--- config.mk ---
export PLATFORM = ihp-sg13g2
export DESIGN_NAME = po_c_deserializer_flat
export DESIGN_NICKNAME = d
export VERILOG_FILES = /design/src/rtl/po_c_deserializer_if.sv /design/src/rtl/po_c_deserializer.sv /design/src/flat_wrapper.sv
export SDC_FILE = /design/constraint.sdc
export NUM_CORES = 1
export LEC_CHECK = 0
export ABC_AREA = 0
export ABC_CLOCK_PERIOD_IN_PS = 1000
export BUFFER_PORTS_ARGS = -buffer_cell sg13g2_buf_2
export CAP_MARGIN = 20
export CORE_UTILIZATION = 50
export CTS_BUF_LIST = sg13g2_buf_8
export CTS_CLUSTER_SIZE = 8
export DETAILED_ROUTE_END_ITERATION = 6
export GPL_ROUTABILITY_DRIVEN = 0
export HOLD_SLACK_MARGIN = 0.03
export PLACE_DENSITY = 0.8
export SYNTH_ARGS = -nofsm -noshare
export SYNTH_HDL_FRONTEND = slang
export SYNTH_SLANG_ARGS = --single-unit
export TNS_END_PERCENT = 30
--- constraint.sdc ---
create_clock -name clk -period 1 [get_ports clk]
set_input_delay 0 -clock clk [delete_from_list [all_inputs] [get_ports clk]]
set_output_delay 0 -clock clk [all_outputs]
set_load 0.01 [all_outputs]
--- src/rtl/po_c_deserializer_if.sv ---
// -----------------------------------------------------------------------------
// po_c_deserializer_if
// Bundles the serial input side and the parallel valid/ready output side of
// the po_c deserializer.
//
// Signals:
//   pi_bit     serial data bit taken from the upstream po_c stream
//   pi_en      sample strobe; pi_bit is only meaningful when pi_en=1
//   pi_ready   downstream consumer can accept the held word
//   po_data    held parallel word, first captured bit at the MSB
//   po_valid   po_data/po_ones hold a word that has not been consumed
//   po_ones    population count of po_data
//   po_overrun sticky flag, a completed word was dropped
//
// Modports:
//   master  the environment: drives the serial side and the ready
//   slave   the deserializer itself
// -----------------------------------------------------------------------------
interface po_c_deserializer_if #(
   parameter int DATA_W = 8
);
   localparam int CNT_W = $clog2(DATA_W + 1);

   logic              pi_bit;
   logic              pi_en;
   logic              pi_ready;
   logic [DATA_W-1:0] po_data;
   logic              po_valid;
   logic [CNT_W-1:0]  po_ones;
   logic              po_overrun;

   modport master (
      output pi_bit,
      output pi_en,
      output pi_ready,
      input  po_data,
      input  po_valid,
      input  po_ones,
      input  po_overrun
   );

   modport slave (
      input  pi_bit,
      input  pi_en,
      input  pi_ready,
      output po_data,
      output po_valid,
      output po_ones,
      output po_overrun
   );
endinterface

--- src/rtl/po_c_deserializer.sv ---
// -----------------------------------------------------------------------------
// po_c_deserializer
// Samples the one-bit po_c stream on enabled clock edges and packs DATA_W
// consecutive enabled bits into a word, MSB first. Each finished word sits in
// a one-entry valid/ready buffer together with its ones count. A word that
// finishes while the buffer is full and not draining is dropped and latches
// the sticky overrun flag.
//
// Ports:
//   clk    system clock, everything on the rising edge
//   rst_n  synchronous active-low reset
//   bus    po_c_deserializer_if.slave (serial input, parallel output)
// -----------------------------------------------------------------------------
module po_c_deserializer #(
   parameter int DATA_W = 8
) (
   input  logic                  clk,
   input  logic                  rst_n,
   po_c_deserializer_if.slave    bus
);
   localparam int CNT_W = $clog2(DATA_W + 1);
   localparam int BIT_W = $clog2(DATA_W);

   typedef enum logic {
      EMPTY = 1'b0,
      FULL  = 1'b1
   } buf_state_t;

   // Only the low DATA_W-1 bits of the shift history are ever needed: the
   // bit arriving on the completing edge supplies the LSB directly.
   logic [DATA_W-2:0] shreg;
   logic [BIT_W-1:0]  bit_cnt;
   logic [CNT_W-1:0]  ones_acc;
   buf_state_t        state;
   logic [DATA_W-1:0] data_q;
   logic [CNT_W-1:0]  ones_q;
   logic              overrun_q;

   logic              complete;
   logic              drain;
   logic [DATA_W-1:0] word;
   logic [CNT_W-1:0]  word_ones;

   // The word and its count are formed from the current history plus the
   // incoming bit, so a completed word is loaded on the very edge that
   // captures its last bit.
   always_comb begin
      complete  = bus.pi_en && (bit_cnt == BIT_W'(DATA_W - 1));
      drain     = (state == FULL) && bus.pi_ready;
      word      = {shreg, bus.pi_bit};
      word_ones = ones_acc + CNT_W'(bus.pi_bit);
   end

   // Collection path and output buffer in one registered block. A drain and
   // a completion on the same edge reload the buffer without a bubble; a
   // completion against a full, non-draining buffer is dropped and flagged.
   always_ff @(posedge clk) begin
      if (!rst_n) begin
         shreg     <= '0;
         bit_cnt   <= '0;
         ones_acc  <= '0;
         state     <= EMPTY;
         data_q    <= '0;
         ones_q    <= '0;
         overrun_q <= 1'b0;
      end else begin
         if (bus.pi_en) begin
            shreg <= word[DATA_W-2:0];
            if (complete) begin
               bit_cnt  <= '0;
               ones_acc <= '0;
            end else begin
               bit_cnt  <= bit_cnt + BIT_W'(1);
               ones_acc <= word_ones;
            end
         end

         case (state)
            EMPTY: begin
               if (complete) begin
                  data_q <= word;
                  ones_q <= word_ones;
                  state  <= FULL;
               end
            end
            FULL: begin
               if (complete) begin
                  if (bus.pi_ready) begin
                     data_q <= word;
                     ones_q <= word_ones;
                  end else begin
                     overrun_q <= 1'b1;
                  end
               end else if (drain) begin
                  state <= EMPTY;
               end
            end
            default: state <= EMPTY;
         endcase
      end
   end

   // All outputs come straight from flops; po_valid is the buffer state.
   assign bus.po_data    = data_q;
   assign bus.po_ones    = ones_q;
   assign bus.po_valid   = (state == FULL);
   assign bus.po_overrun = overrun_q;

endmodule

--- src/flat_wrapper.sv ---
// flat-port wrapper written by rule: the top's interface ports become plain ports
module po_c_deserializer_flat 
#(
   parameter int DATA_W = 8
)
  (clk, rst_n, bus_pi_bit, bus_pi_en, bus_pi_ready, bus_po_data, bus_po_valid, bus_po_ones, bus_po_overrun);
  po_c_deserializer_if #(.DATA_W(DATA_W)) bus_i ();
  input  logic clk;
  input  logic rst_n;
  input wire logic [$bits(bus_i.pi_bit)-1:0] bus_pi_bit;
  input wire logic [$bits(bus_i.pi_en)-1:0] bus_pi_en;
  input wire logic [$bits(bus_i.pi_ready)-1:0] bus_pi_ready;
  output wire logic [$bits(bus_i.po_data)-1:0] bus_po_data;
  output wire logic [$bits(bus_i.po_valid)-1:0] bus_po_valid;
  output wire logic [$bits(bus_i.po_ones)-1:0] bus_po_ones;
  output wire logic [$bits(bus_i.po_overrun)-1:0] bus_po_overrun;
  assign bus_i.pi_bit = bus_pi_bit;
  assign bus_i.pi_en = bus_pi_en;
  assign bus_i.pi_ready = bus_pi_ready;
  assign bus_po_data = bus_i.po_data;
  assign bus_po_valid = bus_i.po_valid;
  assign bus_po_ones = bus_i.po_ones;
  assign bus_po_overrun = bus_i.po_overrun;
  po_c_deserializer #(.DATA_W(DATA_W)) u_core (.clk(clk), .rst_n(rst_n), .bus(bus_i));
endmodule
--- ihp-sg13g2_excerpts/config.mk ---
# From ihp-sg13g2/config.mk (excerpt)
# The design's config.mk overrides what is set with ?=.
export DONT_USE_CELLS += \
sg13g2_lgcp_1 \
sg13g2_sighold \
sg13g2_slgcp_1 \
sg13g2_dfrbp_2
export CORE_MARGIN ?= 17.5
export PLACE_DENSITY ?= 0.65
export MIN_ROUTING_LAYER    ?= Metal2
export MAX_ROUTING_LAYER    ?= Metal5
--- ihp-sg13g2_excerpts/tech.lef ---
# From ihp-sg13g2/lef/sg13g2_tech.lef (excerpt)
LAYER Metal1
  TYPE ROUTING ;
  DIRECTION HORIZONTAL ;
  PITCH 0.42 ;
  WIDTH 0.16 ;
END Metal1
LAYER Metal2
  TYPE ROUTING ;
  DIRECTION VERTICAL ;
  PITCH 0.48 ;
  WIDTH 0.20 ;
END Metal2
LAYER Metal3
  TYPE ROUTING ;
  DIRECTION HORIZONTAL ;
  PITCH 0.42 ;
  WIDTH 0.20 ;
END Metal3
LAYER Metal4
  TYPE ROUTING ;
  DIRECTION VERTICAL ;
  PITCH 0.48 ;
  WIDTH 0.20 ;
END Metal4
LAYER Metal5
  TYPE ROUTING ;
  DIRECTION HORIZONTAL ;
  PITCH 0.42 ;
  WIDTH 0.20 ;
END Metal5
# From ihp-sg13g2/lef/sg13g2_stdcell.lef (excerpt)
SITE CoreSite
  CLASS CORE ;
  SIZE 0.48 BY 3.78 ;
END CoreSite
--- ihp-sg13g2_excerpts/setRC.tcl ---
# From ihp-sg13g2/setRC.tcl (excerpt)
# kohm/um and pF/um, for estimates until the routed wires are extracted.
set_layer_rc -layer Metal2 -resistance 2.53519E-03 -capacitance 1.69121E-04
set_layer_rc -layer Metal3 -resistance 1.54329E-03 -capacitance 1.82832E-04
set_layer_rc -layer Metal4 -resistance 6.31424E-04 -capacitance 1.66454E-04
set_layer_rc -layer Metal5 -resistance 6.84051E-04 -capacitance 8.57431E-05
set_wire_rc -signal -resistance 2.07259E-03 -capacitance 1.73072E-04
set_wire_rc -clock -resistance 2.48603E-03 -capacitance 1.44812E-04
--- ihp-sg13g2_excerpts/cells.lib ---
/* Excerpt of the cell library that the flow read, with its values unchanged. It holds, for a
   selection of cell families, the type with the most instances after synthesis (run 1). Some cells
   of the worst setup path after synthesis (run 1) are included. Delay tables are given for some
   arcs of that path, cut to the rows and columns near its slews and loads. Of an arc's conditions,
   only those that set its delay on the path are kept. Everything else is left out. */
/* ihp-sg13g2/lib/sg13g2_stdcell_typ_1p20V_25C.lib */
library (sg13g2_stdcell_typ_1p20V_25C) {
  delay_model : table_lookup;
  capacitive_load_unit (1,pf);
  leakage_power_unit : "1pW";
  time_unit : "1ns";
  voltage_unit : "1V";
  input_threshold_pct_fall : 50;
  input_threshold_pct_rise : 50;
  nom_temperature : 25;
  nom_voltage : 1.2;
  output_threshold_pct_fall : 50;
  output_threshold_pct_rise : 50;
  slew_lower_threshold_pct_fall : 20;
  slew_lower_threshold_pct_rise : 20;
  slew_upper_threshold_pct_fall : 80;
  slew_upper_threshold_pct_rise : 80;
  operating_conditions (sg13g2_stdcell_typ_1p20V_25C) {
    process : 1;
    temperature : 25;
    voltage : 1.2;
  }
  lu_table_template (TIMING_DELAY_7x7ds1) {
    variable_1 : input_net_transition;
    variable_2 : total_output_net_capacitance;
  }
  cell (sg13g2_and2_1) {
    area : 9.072;
    cell_leakage_power : 137.61;
    pin (X) {
      direction : "output";
      function : "(A*B)";
      timing () {
        related_pin : "B";
        timing_sense : positive_unate;
        timing_type : combinational;
        cell_fall (TIMING_DELAY_7x7ds1) {
          index_1 ("0.0186, 0.0966");
          index_2 ("0.001, 0.0234, 0.039");
          values ( \
            "0.0614448, 0.117965, 0.153018", \
            "0.0973659, 0.155017, 0.190214" \
          );
        }
      }
    }
    pin (A) {
      direction : "input";
      capacitance : 0.00254256;
    }
    pin (B) {
      direction : "input";
      capacitance : 0.00253612;
    }
  }
  cell (sg13g2_buf_8) {
    area : 23.5872;
    pin (X) {
      direction : "output";
      function : "A";
      timing () {
        related_pin : "A";
        timing_sense : positive_unate;
        timing_type : combinational;
        cell_rise (TIMING_DELAY_7x7ds1) {
          index_1 ("0.0966, 0.174");
          index_2 ("0.001, 0.1872");
          values ( \
            "0.0936785, 0.167695", \
            "0.118276, 0.194256" \
          );
        }
      }
    }
    pin (A) {
      direction : "input";
      capacitance : 0.00856578;
    }
  }
  cell (sg13g2_dfrbpq_1) {
    area : 48.9888;
    cell_leakage_power : 510.516;
    pin (Q) {
      direction : "output";
      function : "IQ";
    }
    pin (CLK) {
      direction : "input";
      capacitance : 0.00276968;
    }
    pin (D) {
      direction : "input";
      capacitance : 0.00141962;
    }
    pin (RESET_B) {
      direction : "input";
      capacitance : 0.00508666;
    }
    ff (IQ,IQN) {
      clear : "RESET_B'";
      clocked_on : "CLK";
      next_state : "D";
    }
  }
  cell (sg13g2_mux2_1) {
    area : 18.144;
    cell_leakage_power : 246.339;
    pin (X) {
      direction : "output";
      function : "(!S*A0)+(S*A1)";
      timing () {
        related_pin : "S";
        timing_sense : negative_unate;
        timing_type : combinational;
        when : "(A0 * !A1)";
        cell_fall (TIMING_DELAY_7x7ds1) {
          index_1 ("0.0186, 0.0966, 0.174");
          index_2 ("0.001, 0.0234, 0.039");
          values ( \
            "0.138607, 0.204684, 0.240811", \
            "0.171992, 0.237997, 0.274246", \
            "0.193266, 0.259153, 0.295551" \
          );
        }
      }
    }
    pin (A0) {
      direction : "input";
      capacitance : 0.00278055;
    }
    pin (A1) {
      direction : "input";
      capacitance : 0.00288461;
    }
    pin (S) {
      direction : "input";
      capacitance : 0.00505031;
    }
  }
  cell (sg13g2_nand4_1) {
    area : 10.8864;
    pin (Y) {
      direction : "output";
      function : "!(A*B*C*D)";
      timing () {
        related_pin : "C";
        timing_sense : negative_unate;
        timing_type : combinational;
        cell_fall (TIMING_DELAY_7x7ds1) {
          index_1 ("0.0186, 0.0966");
          index_2 ("0.001, 0.0234, 0.039");
          values ( \
            "0.0791897, 0.257114, 0.379621", \
            "0.10484, 0.287102, 0.410026" \
          );
        }
      }
    }
    pin (A) {
      direction : "input";
      capacitance : 0.00287103;
    }
    pin (B) {
      direction : "input";
      capacitance : 0.00301034;
    }
    pin (C) {
      direction : "input";
      capacitance : 0.00302907;
    }
    pin (D) {
      direction : "input";
      capacitance : 0.00299934;
    }
  }
  cell (sg13g2_nor2_2) {
    area : 10.8864;
    pin (Y) {
      direction : "output";
      function : "!(A+B)";
      timing () {
        related_pin : "A";
        timing_sense : negative_unate;
        timing_type : combinational;
        cell_rise (TIMING_DELAY_7x7ds1) {
          index_1 ("0.0966, 0.174");
          index_2 ("0.0234, 0.039, 0.0648");
          values ( \
            "0.136898, 0.183051, 0.258155", \
            "0.16073, 0.209575, 0.286174" \
          );
        }
      }
    }
    pin (A) {
      direction : "input";
      capacitance : 0.00580332;
    }
    pin (B) {
      direction : "input";
      capacitance : 0.00560432;
    }
  }
  cell (sg13g2_nor2b_1) {
    area : 9.072;
    cell_leakage_power : 130.258;
    pin (Y) {
      direction : "output";
      function : "!(A+!B_N)";
    }
    pin (A) {
      direction : "input";
      capacitance : 0.00292348;
    }
    pin (B_N) {
      direction : "input";
      capacitance : 0.00226593;
    }
  }
  cell (sg13g2_o21ai_1) {
    area : 9.072;
    cell_leakage_power : 126.64;
    pin (Y) {
      direction : "output";
      function : "!((A1+A2)*B1)";
    }
    pin (A1) {
      direction : "input";
      capacitance : 0.00337155;
    }
    pin (A2) {
      direction : "input";
      capacitance : 0.0033406;
    }
    pin (B1) {
      direction : "input";
      capacitance : 0.00320963;
    }
  }
}
# --- Use of the excerpt's cells after synthesis (run 1) ---
synth_cell_usage:
  columns: ["cell_type", "n", "area_um2"]
  rows:
  - ["dfrbpq_1", 28, 1371.7]
  - ["and2_1", 20, 181.4]
  - ["mux2_1", 18, 326.6]
  - ["nor2b_1", 10, 90.7]
  - ["o21ai_1", 6, 54.4]
  - ["buf_8", 2, 47.2]
  - ["nand4_1", 1, 10.9]
  - ["nor2_2", 1, 10.9]
  - ["other types (12)", 29, 299.2]
  - ["total", 115, 2393.0]

# --- Worst setup path after synthesis (run 1), arc by arc ---
# OpenSTA, ideal clock, no wires.
synth_launch:
  path_type: "reg2reg"
  launch_clk_at_ns: 0.0000
synth_arcs:
  columns: ["cell_type", "arc", "edge_in_out", "in_slew_ns", "load_cap_pF", "arc_delay_ns", "t_out_ns"]
  rows:
  - ["dfrbpq_1", "CLK -> Q", "rise -> rise", 0.0000, 0.0171, 0.1942, 0.1942]
  - ["nand4_1", "C -> Y", "rise -> fall", 0.0790, 0.0088, 0.1618, 0.3559]
  - ["nor2_2", "A -> Y", "fall -> rise", 0.1344, 0.0291, 0.1659, 0.5218]
  - ["buf_8", "A -> X", "rise -> rise", 0.1434, 0.0436, 0.1258, 0.6475]
  - ["mux2_1", "S -> X", "rise -> fall", 0.0402, 0.0025, 0.1522, 0.7998]
  - ["and2_1", "B -> X", "fall -> fall", 0.0345, 0.0014, 0.0698, 0.8696]
synth_path_end:
  t_arrival_ns: 0.8696
  t_required_ns: 0.8829
  path_slack_ns: 0.0133

==> metrics.yaml, run 1 <==
slew_headroom_pct: 92.54
grt_antenna_before_repair: 0
grt_pass1_wl_um: 5752
syn_area_per_cell_um2: 20.81
die-height_um: 104.2
synth-simple-area-share_pct: 15.32
p_leak_uw: 0.1110
final_area_um2: 2914
drive_above_1_share_pct: 17.65
synthXorXnorAreaFrac_pct: 4.246
muxShareOfSynthArea_pct: 13.65
drtPass1Iterations: 4
io_pins: 19
power_uw: 2253
hold_viol_final: 0
clk_pin_slew_ps: 30
dieWidth_um: 104.2
grt_usage_pct: 5.024
worst-path-max-fanout: 7
dp_slack_ps: -17.61
vias_per_cell: 5.253
startpoint_type: "flop"
end_kind: "flop"
drv_fanout: 0
grt_pass1_vias: 929
period_share_pct: 93.43
crit_type: "flop to flop"
min_from: "rst_n"
grt.overflow.total: 0
rsz0062_at_grt: "true"
worst_slack_ps: 65.68
cts_sinks: 28
clock-skew-final_ps: 1.950
holdWs_ps: 58.82
io_buffer_count: 18
dieArea_um2: 10850
syn_inst: 115
maxCapViolCount: 0
core.rowCount: 17
outcome: "complete, no violations"
fmax_ghz: 1.070
diodes: 0
crit_required_ps: 1030
crit_path_start: "u_core.bit_cnt[1]$_SDFFE_PN0P_"
endpoint: "u_core.bus.po_ones[1]$_SDFFE_PN0P_"
nets: 177
cts_tree: "built"
wl_per_cell_um: 20.52
fin_crit_ps: 934.3
h-tree-depth: 2
grt_max_degree: 9
timing.rr.start: "u_core.bit_cnt[1]$_SDFFE_PN0P_"
max-vdd-ir-drop_uv: 6906
taps: 0
power.density_nw_per_um2: 773.1
finalSetupViolCount: 0
yosysSeqAreaShare_pct: 57.32
synth_comb_area_leader: "simple AND/OR/NAND/NOR gates"
syn_to_final_growth_pct: 21.76
clk_latency_ps: 140
cts_buffers: 5
synth.area.top_cells: "dfrbpq_1, mux2_1, and2_1"
arrival_ps: 960
drcViolationCount: 0
syn-cell-area_um2: 2393
initial_utilization_pct: 54.26
ant_nets: 0
cts_root_buffer: "buf_8"
yosysTopAreaCell: "dfrbpq_1"
synth_top_area_share_pct: 57.32
synth_compound_area_share_pct: 5.225
ys_seq_elements: 28
vias: 893
dp_hpwl_um: 2730
hold_class: "input port to flop"
r2r_slack_ps: 70
ctsHoldBuffers: 0
tightest_slew_ps: 187.1
reg2reg_to: "u_core.bus.po_ones[1]$_SDFFE_PN0P_"
drt_wl_total_um: 3489
clockBufferDepth: 2
synth_warnings: 1
slew_violations: 0
first_iter_violations: 63
reg2regPathDepth: 5
yosysUniqueCellTypes: 20
dpl_cell_area_um2: 2765
core_area_um2: 4411
==> cell usage after synthesis, drive strengths merged <==
library cell,count
dfrbpq,28
and2,20
mux2,18
nor2b,10
buf,7
o21ai,6
xnor2,5
a22oi,4
a21oi,3
and4,2
inv,2
nand2,2
nor2,2
xor2,2
and3,1
nand3,1
nand4,1
tiehi,1
==> flip-flops by register name, indices dropped and copies added, names as in the netlist <==
register and cells:
u_core.bit_cnt 3, u_core.bus.po_data 8, u_core.bus.po_ones 4, u_core.bus.po_overrun 1, u_core.bus.po_valid 1, u_core.ones_acc 4
u_core.shreg 7
==> worst min-delay path by stage <==
stage / slack [ps] / cells after the start / to
3_3_place_gp: 220 / 2 / u_core.bit_cnt[2]$_SDFFE_PN0P_
4_1_cts: 60 / 2 / u_core.bit_cnt[0]$_SDFFE_PN0P_
2_1_floorplan: 170 / 0 / bus_po_valid
3_5_place_dp: 210 / 2 / u_core.bit_cnt[0]$_SDFFE_PN0P_
5_1_grt: 60 / 2 / u_core.bit_cnt[0]$_SDFFE_PN0P_
6_report: 60 / 2 / u_core.bit_cnt[1]$_SDFFE_PN0P_
==> report_power, final <==
part / internal, uW / total [uW] / switching, uW
clock: 369 / 616 / 246
sequential: 1540 / 1550 / 9.42
combinational: 40.0 / 88.6 / 48.5
==> cells by family after synthesis <==
| kind of cell | count (synthesis) |
|---|---|
| other | 1 |
| buffers and inverters | 9 |
| AOI/OAI and AO/OA | 13 |
| DFF | 28 |
| and+or+nand+nor | 39 |
| muxes | 18 |
| xor gates and xnor gates | 7 |
==> metrics by stage <==
step,util (%),setup TNS [ps],std cells
2_1_floorplan,-,0,142
3_3_place_gp,62.69,0,164
3_5_place_dp,62.69,-31.85,164
4_1_cts,65.41,0,169
5_1_grt,66.06,-5.229,170
6_report,66.06,0,170
==> cell usage in the layout, fill, tap and decap left out, types with 2 or more instances in the layout <==
| cell type | n |
|---|---|
| tiehi | 28 |
| dfrbpq_1 | 26 |
| and2_1 | 20 |
| buf_2 | 19 |
| mux2_1 | 18 |
| nor2b_1 | 10 |
| buf_1 | 9 |
| buf_8 | 7 |
| o21ai_1 | 6 |
| xnor2_1 | 5 |
| a22oi_1 | 4 |
| a21oi_1 | 3 |
| inv_1 | 2 |
| nand2_1 | 2 |
| xor2_1 | 2 |
| dfrbpq_2 | 2 |
==> worst max-delay path, cell delays in order (launching register included) <==
cell	delay, ps
dfrbpq_2	190
nand4_1	150
nor2_2	130
buf_8	120
mux2_1	150
and2_1	80
==> metal layers <==
metal / vias to the layer above / wire length, um / GRT usage (%)
Metal2: 376 / 2018 / 13.57
Metal1: 497 / - / -
Metal4: 0 / 108 / 0
Metal3: 20 / 1362 / 7.338
Metal5: - / 0 / 0
==> cell type report <==
type                            instances  area [um^2]
Sequential cell                        28         1375
Timing Repair Buffer                   30        284.9
Multi-Input combinational cell         77        921.7
Fill cell                             211         1497
Tie cell                               28        203.2
Clock buffer                            5        117.9
Inverter                                2        10.89
==> timing repair <==
action | in CTS | in global routing
resized for setup | 1 | 6
endpoints found under the setup margin | 4 | 14
pin swaps | 0 | 2
setup buffers | 0 | 1
No activity file was read; power rests on OpenSTA's default activity.
==> run 2, diff against run 1 <==
ABC_AREA = 1   (was 0)
CORE_UTILIZATION = 30   (was 50)
PLACE_DENSITY = 0.54   (was 0.8)
==> run 2 against run 1 <==
Clock-buffer cell count stayed put. Global-route usage fell by 1.6 points. Routed wire length is 0.69% higher. First-iteration DRC count shrank 81%. Register-to-register slack about the same. Critical path type unchanged. Fmax increased by 0.28%. Critical endpoint is now u_core.bus.po_ones[3]$_SDFFE_PN0P_. Flip-flop and latch count is the same. Sequential share of layout area is 0.44 points higher. Critical path depth increased by 4. Synthesized area is 4.3% lower. Combinational power is 15% lower. Die area increased by 38%.
==> metrics.yaml, run 2 <==
outcome: "complete, no violations"
dp_hpwl_um: 2704  # -0.94%
p_leak_uw: 0.2819  # +150%
yosysMostFrequentCell: "dfrbpq_1"
place_inst: 179  # +9.1%
diodes: 0  # unchanged
drv_fanout: 0  # unchanged
synth_top_area_share_pct: 59.91  # +2.6 points
slew_headroom_pct: 92.95  # +0.41 points
vias: 931  # +4.3%
min_from: "rst_n"
crit_type: "flop to flop"
maxCapViolCount: 0  # unchanged
grt.metal3_usage_pct: 5.979  # -1.4 points
clk_latency_ps: 140  # about the same
vias_per_cell: 4.874  # -7.2%
r2r_slack_ps: 70  # about the same
drtPass1Iterations: 4  # unchanged
dieWidth_um: 122.4  # +17%
drcViolationCount: 0  # unchanged
metal2_usage_pct: 7.840  # -5.7 points
yosysTopAreaCell: "dfrbpq_1"
first_iter_violations: 12  # -81%
path_cells: "nand2_2, nor2b_2, nand2_2, nor2b_2, buf_8, inv_2, buf_1, a21oi_1, nor2_1"
yosysUniqueCellTypes: 21  # +5.0%
syn-cell-area_um2: 2290  # -4.3%
tightest_slew_ps: 176.9  # -10.20 ps
synth_warnings: 1  # unchanged
end_kind: "flop"
initial_utilization_pct: 31.69  # -23 points
grt_pass1_vias: 1016  # +9.4%
taps: 0  # unchanged
drt_wl_total_um: 3513  # +0.69%
muxShareOfSynthArea_pct: 0  # -14 points
final_cell_mix: "tiehi, dfrbpq_1, o21ai_1"
clock-skew-final_ps: 1.676  # -0.2732 ps
yosys-top-cells-count: "dfrbpq_1, o21ai_1, nor2_1"
synth_ff_type: "dfrbpq_1"
final_cells: 191  # +12%
worst-path-max-fanout: 5  # -2
busiest_layer: "Metal2"
nets: 198  # +12%
final_area_um2: 2883  # -1.1%
cts_buffers: 5  # unchanged
power_uw: 2255  # about the same
metal4_usage_pct: 0  # unchanged
crit_required_ps: 1030  # about the same
holdWs_ps: 70.56  # +11.74 ps
syn_area_per_cell_um2: 17.48  # -16%
hold_class: "input port to flop"
yosysSeqAreaShare_pct: 59.91  # +2.6 points
grt_max_degree: 9  # unchanged
dieArea_um2: 14970  # +38%
max-vdd-ir-drop_uv: 3726  # -46%
fmax_ghz: 1.073  # +0.28%
finalSetupViolCount: 0  # unchanged
arrival_ps: 960  # about the same
hold_viol_final: 0  # unchanged
cp_slowest_stage_delay_ps: 200  # about the same
timing.rr.start: "u_core.bit_cnt[0]$_SDFFE_PN0P_"
clk_pin_slew_ps: 30  # about the same
grt_usage_pct: 3.405  # -1.6 points
power.density_nw_per_um2: 782.0  # +1.1%
cts_sinks: 28  # unchanged
slew_violations: 0  # unchanged
wl_per_cell_um: 18.39  # -10%
io_pins: 19  # unchanged
final_common_cell: "tiehi"
core.rowCount: 22  # +5
cts_root_buffer: "buf_8"
h-tree-depth: 2  # unchanged
drive_above_1_share_pct: 23.56  # +5.9 points
fin_crit_ps: 931.8  # -2.570 ps
syn_inst: 131  # +14%
syn_to_final_growth_pct: 25.91
synth_compound_area_share_pct: 13.63  # +8.4 points
period_share_pct: 93.18  # -0.26 points
reg2regPathDepth: 9  # +4
synth_comb_area_leader: "simple AND/OR/NAND/NOR gates"
min_path_cells: 3  # +1
grt_antenna_before_repair: 0  # unchanged
synthXorXnorAreaFrac_pct: 1.902  # -2.3 points
ys_seq_elements: 28  # unchanged
ant_nets: 0  # unchanged
die-height_um: 122.4  # +17%
synth-simple-area-share_pct: 17.91  # +2.6 points
cts_tree: "built"
core_area_um2: 7225  # +64%
slowest_stage: "dfrbpq_2"
synth.area.top_cells: "dfrbpq_1, o21ai_1, nor2_1"
startpoint_type: "flop"
clockBufferDepth: 2  # unchanged
dpl_cell_area_um2: 2638  # -4.6%
crit_path_start: "u_core.bit_cnt[0]$_SDFFE_PN0P_"
largest_reg_flops: 8  # unchanged
finish.utilization_pct: 39.90  # -26 points
grt.overflow.total: 0  # unchanged
hold_end: "u_core.bus.po_data[4]$_SDFFE_PN0P_"
grt_pass1_wl_um: 5601  # -2.6%
ctsHoldBuffers: 0  # unchanged
io_buffer_count: 18  # unchanged
reg2reg_to: "u_core.bus.po_ones[3]$_SDFFE_PN0P_"
run 2: changes by cell type after synthesis, sizes merged, moves of 2 or more:
| cell | previous run | this run |
|---|---|---|
| a21oi | 3 | 13 |
| a22oi | 4 | 2 |
| and2 | 20 | 0 |
| and4 | 2 | 0 |
| inv | 2 | 12 |
| mux2 | 18 | 0 |
| nand2 | 2 | 9 |
| nand2b | 0 | 2 |
| nor2 | 2 | 28 |
| nor2b | 10 | 3 |
| nor3 | 0 | 3 |
| o21ai | 6 | 19 |
| xnor2 | 5 | 1 |
run 2: power breakdown:
part,switching [uW],internal [uW]
Sequential,13.5,1550
Combinational,51.1,24.3
Clock,247,369
Total,311,1940
run 2: worst max-delay path by stage:
stage | end | cells past startpoint | slack, ps
2_1_floorplan | u_core.bus.po_ones[2]$_SDFFE_PN0P_ | 8 | 170
3_3_place_gp | u_core.bus.po_ones[3]$_SDFFE_PN0P_ | 7 | 60
5_1_grt | u_core.bus.po_ones[3]$_SDFFE_PN0P_ | 9 | -0.7
4_1_cts | u_core.bus.po_data[2]$_SDFFE_PN0P_ | 8 | 0.2
3_5_place_dp | u_core.bus.po_data[0]$_SDFFE_PN0P_ | 7 | 4
6_report | u_core.bus.po_ones[3]$_SDFFE_PN0P_ | 9 | 70
run 2: routing by layer:
metal / wire (um) / vias to the layer above
Metal2: 1809 / 379
Metal3: 1678 / 6
Metal5: 0 / -
Metal4: 25 / 0
Metal1: - / 546
run 2: repair_timing:
item,4_1_cts,5_1_grt
setup endpoints to repair,2,12
resized for setup,1,9
setup buffers,0,7
hold endpoints to repair,0,0
gates cloned,0,0
run 2: cell families (layout without fill, tap and decap cells):
logic type | Yosys count | in the layout
AOI/OAI and AO/OA | 34 | 34
xor gates and xnor gates | 3 | 3
other | 1 | 28
DFF | 28 | 28
buffers and inverters | 18 | 51
and+or+nand+nor | 47 | 47
run 2: worst max-delay path, delay by kind of cell, from the launching register on:
| kind | cells | cell delay [ps] |
|---|---|---|
| flops | 1 | 200 |
| buf+inv | 3 | 200 |
| simple gates | 5 | 330 |
| compound gates | 1 | 70 |
run 2: layout make-up:
class / count / area, um^2
clock buffer: 5 / 117.9
fill: 469 / 4342
inverter: 12 / 67.13
multi-input combinational: 84 / 769.3
sequential: 28 / 1374
tie: 28 / 203.2
timing repair buffer: 34 / 352.0
run 2: metrics by stage:
| stage | setup slack [ps] | setup TNS [ps] |
|---|---|---|
| floorplan | 170.2 | 0 |
| global placement | 63.17 | 0 |
| detailed placement | 3.764 | 0 |
| CTS | 0.1603 | 0 |
| global route | -0.6524 | -0.6524 |
| finish | 68.25 | 0 |
==> run 3, diff against run 2 <==
PLACE_DENSITY = unset   (was 0.54)
==> run 3 against run 2 <==
Clock-buffer cell count is the same. Combinational power barely moved. Largest cell class unchanged. Cell count is 3.1% lower. First-iteration DRC count grew to 4.2 times the previous value. Highest routed layer unchanged. Register-to-register slack better by 20 ps. Routed wire length shrank 3.8%. Flip-flop and latch count did not move. Sequential share of layout area is 1.7 points higher. Global-route usage is essentially flat. Critical endpoint unchanged.
==> metrics.yaml, run 3 (synthesized netlist as in run 2, its figures left out) <==
core_area_um2: 7225  # unchanged
wl_per_cell_um: 18.26  # -0.69%
vias: 943  # +1.3%
timing.rr.start: "u_core.bit_cnt[0]$_SDFFE_PN0P_"
slew_headroom_pct: 92.51  # -0.43 points
dr_wl_metal4_um: 20  # -20%
largest_reg_flops: 8  # unchanged
syn_to_final_growth_pct: 21.32
reg2reg_to: "u_core.bus.po_ones[3]$_SDFFE_PN0P_"
initial_utilization_pct: 31.69  # unchanged
nets: 192  # -3.0%
metal3_length_um: 1675  # -0.18%
end_kind: "flop"
startpoint_type: "flop"
crit_required_ps: 1030  # about the same
vias_per_cell: 5.097  # +4.6%
crit_path_start: "u_core.bit_cnt[0]$_SDFFE_PN0P_"
metal2_length_um: 1684  # -6.9%
cts_buffers: 5  # unchanged
p_leak_uw: 0.2844  # +0.89%
grt_antenna_before_repair: 0  # unchanged
hold_viol_final: 0  # unchanged
grt_max_degree: 9  # unchanged
period_share_pct: 91.39  # -1.8 points
clk_pin_slew_ps: 30  # about the same
grt.overflow.total: 0  # unchanged
fill_cells: 483  # +3.0%
taps: 0  # unchanged
clockBufferDepth: 2  # unchanged
grt_usage_pct: 3.440  # +0.035 points
hold_class: "input port to flop"
core.rowCount: 22  # unchanged
first_iter_violations: 50  # +38
crit_type: "flop to flop"
worst-path-max-fanout: 4  # -1
h-tree-depth: 2  # unchanged
finalSetupViolCount: 0  # unchanged
cts_tree: "built"
dp_hpwl_um: 2635  # -2.6%
maxCapViolCount: 0  # unchanged
arrival_ps: 940  # -20 ps
final_cell_mix: "dfrbpq_1, tiehi, o21ai_1, buf_2, nor2_1"
drcViolationCount: 0  # unchanged
power_uw: 2261  # +0.27%
io_pins: 19  # unchanged
tightest_slew_ps: 187.7  # +10.84 ps
grt_pass1_wl_um: 5594  # -0.12%
grt_pass1_vias: 966  # -4.9%
power.density_nw_per_um2: 813.8  # +4.1%
fin_crit_ps: 913.9  # -17.83 ps
clock-skew-final_ps: 1.802  # +0.1251 ps
fmax_ghz: 1.094  # +2.0%
worst_slack_ps: 86.08  # +17.83 ps
drv_fanout: 0  # unchanged
clk_latency_ps: 140  # about the same
slew_violations: 0  # unchanged
tns_ps: 0  # unchanged
final_area_um2: 2778  # -3.6%
dieWidth_um: 122.4  # unchanged
drtPass1Iterations: 4  # unchanged
die-height_um: 122.4  # unchanged
r2r_slack_ps: 90  # +20 ps
outcome: "complete, no violations"
drive_above_1_share_pct: 22.16  # -1.4 points
dpl_cell_area_um2: 2653  # +0.55%
dp_slack_ps: 61.90  # +58.14 ps
cts_sinks: 28  # unchanged
max-vdd-ir-drop_uv: 3981  # +6.8%
io_buffer_count: 18  # unchanged
cts_root_buffer: "buf_8"
ant_nets: 0  # unchanged
endpoint: "u_core.bus.po_ones[3]$_SDFFE_PN0P_"
dieArea_um2: 14970  # unchanged
drt_wl_total_um: 3379  # -3.8%
reg2regPathDepth: 8  # -1
diodes: 0  # unchanged
rsz0062_at_grt: "false"
ctsHoldBuffers: 0  # unchanged
==> run 3: cell types whose count changed in the layout (fill, tap and decap cells not counted), sizes merged <==
cell,previous run,this run
buf,39,33
==> run 3: worst max-delay path, cell delays in order (launching register included) <==
cell and delay, ps:
dfrbpq_1 200, nand2_2 70, nor2b_2 80, nand2_2 80
nor2b_2 90, inv_2 40, buf_2 100, a21oi_1 90
nor2_1 50
==> run 3: how the worst min path moves through the flow <==
stage                          start  cells after the start                                 end
final                      bus_pi_en                      3      u_core.bit_cnt[0]$_SDFFE_PN0P_
after CTS                      rst_n                      3        u_core.shreg[0]$_SDFFE_PN0P_
after floorplan           bus_pi_bit                      2  u_core.bus.po_data[0]$_SDFFE_PN0P_
after global routing       bus_pi_en                      3      u_core.bit_cnt[0]$_SDFFE_PN0P_
after detailed placement  bus_pi_bit                      3  u_core.bus.po_data[0]$_SDFFE_PN0P_
after global placement    bus_pi_bit                      3  u_core.bus.po_data[0]$_SDFFE_PN0P_
==> run 3: layout make-up <==
| class | instances | area (um^2) | area share [%] |
|---|---|---|---|
| inverter | 12 | 67.13 | 2.417 |
| clock buffer | 5 | 117.9 | 4.246 |
| multi-input combinational | 84 | 765.7 | 27.56 |
| tie | 28 | 203.2 | 7.315 |
| sequential | 28 | 1372 | 49.38 |
| timing repair buffer | 28 | 252.2 | 9.079 |
==> run 3: through the flow <==
| step | std cells | util (%) | hold slack (ps) |
|---|---|---|---|
| after floorplan | 158 | - | 106.8 |
| after global placement | 180 | 36.72 | 210.8 |
| after detailed placement | 180 | 36.72 | 216.2 |
| after CTS | 185 | 38.35 | 65.32 |
| after global routing | 185 | 38.45 | 75.50 |
| final | 185 | 38.45 | 71.44 |
==> run 3: metal layers <==
metal   global-route usage [%]  part of all wire (%)  up-vias
Metal5                       0                     0        -
Metal4                       0                  0.59        0
Metal3                   6.299                    50        8
Metal2                   7.584                    50      410
Metal1                       -                     -      525
==> run 3: power by group <==
group | internal, uW | switching, uW
logic | 24.3 | 50.9
registers | 1550 | 13.0
clock network | 369 | 254
==> run 3: what timing repair did <==
action	in CTS	in global routing
setup endpoints to repair	0	5
resized for setup	0	2
setup buffers	0	0
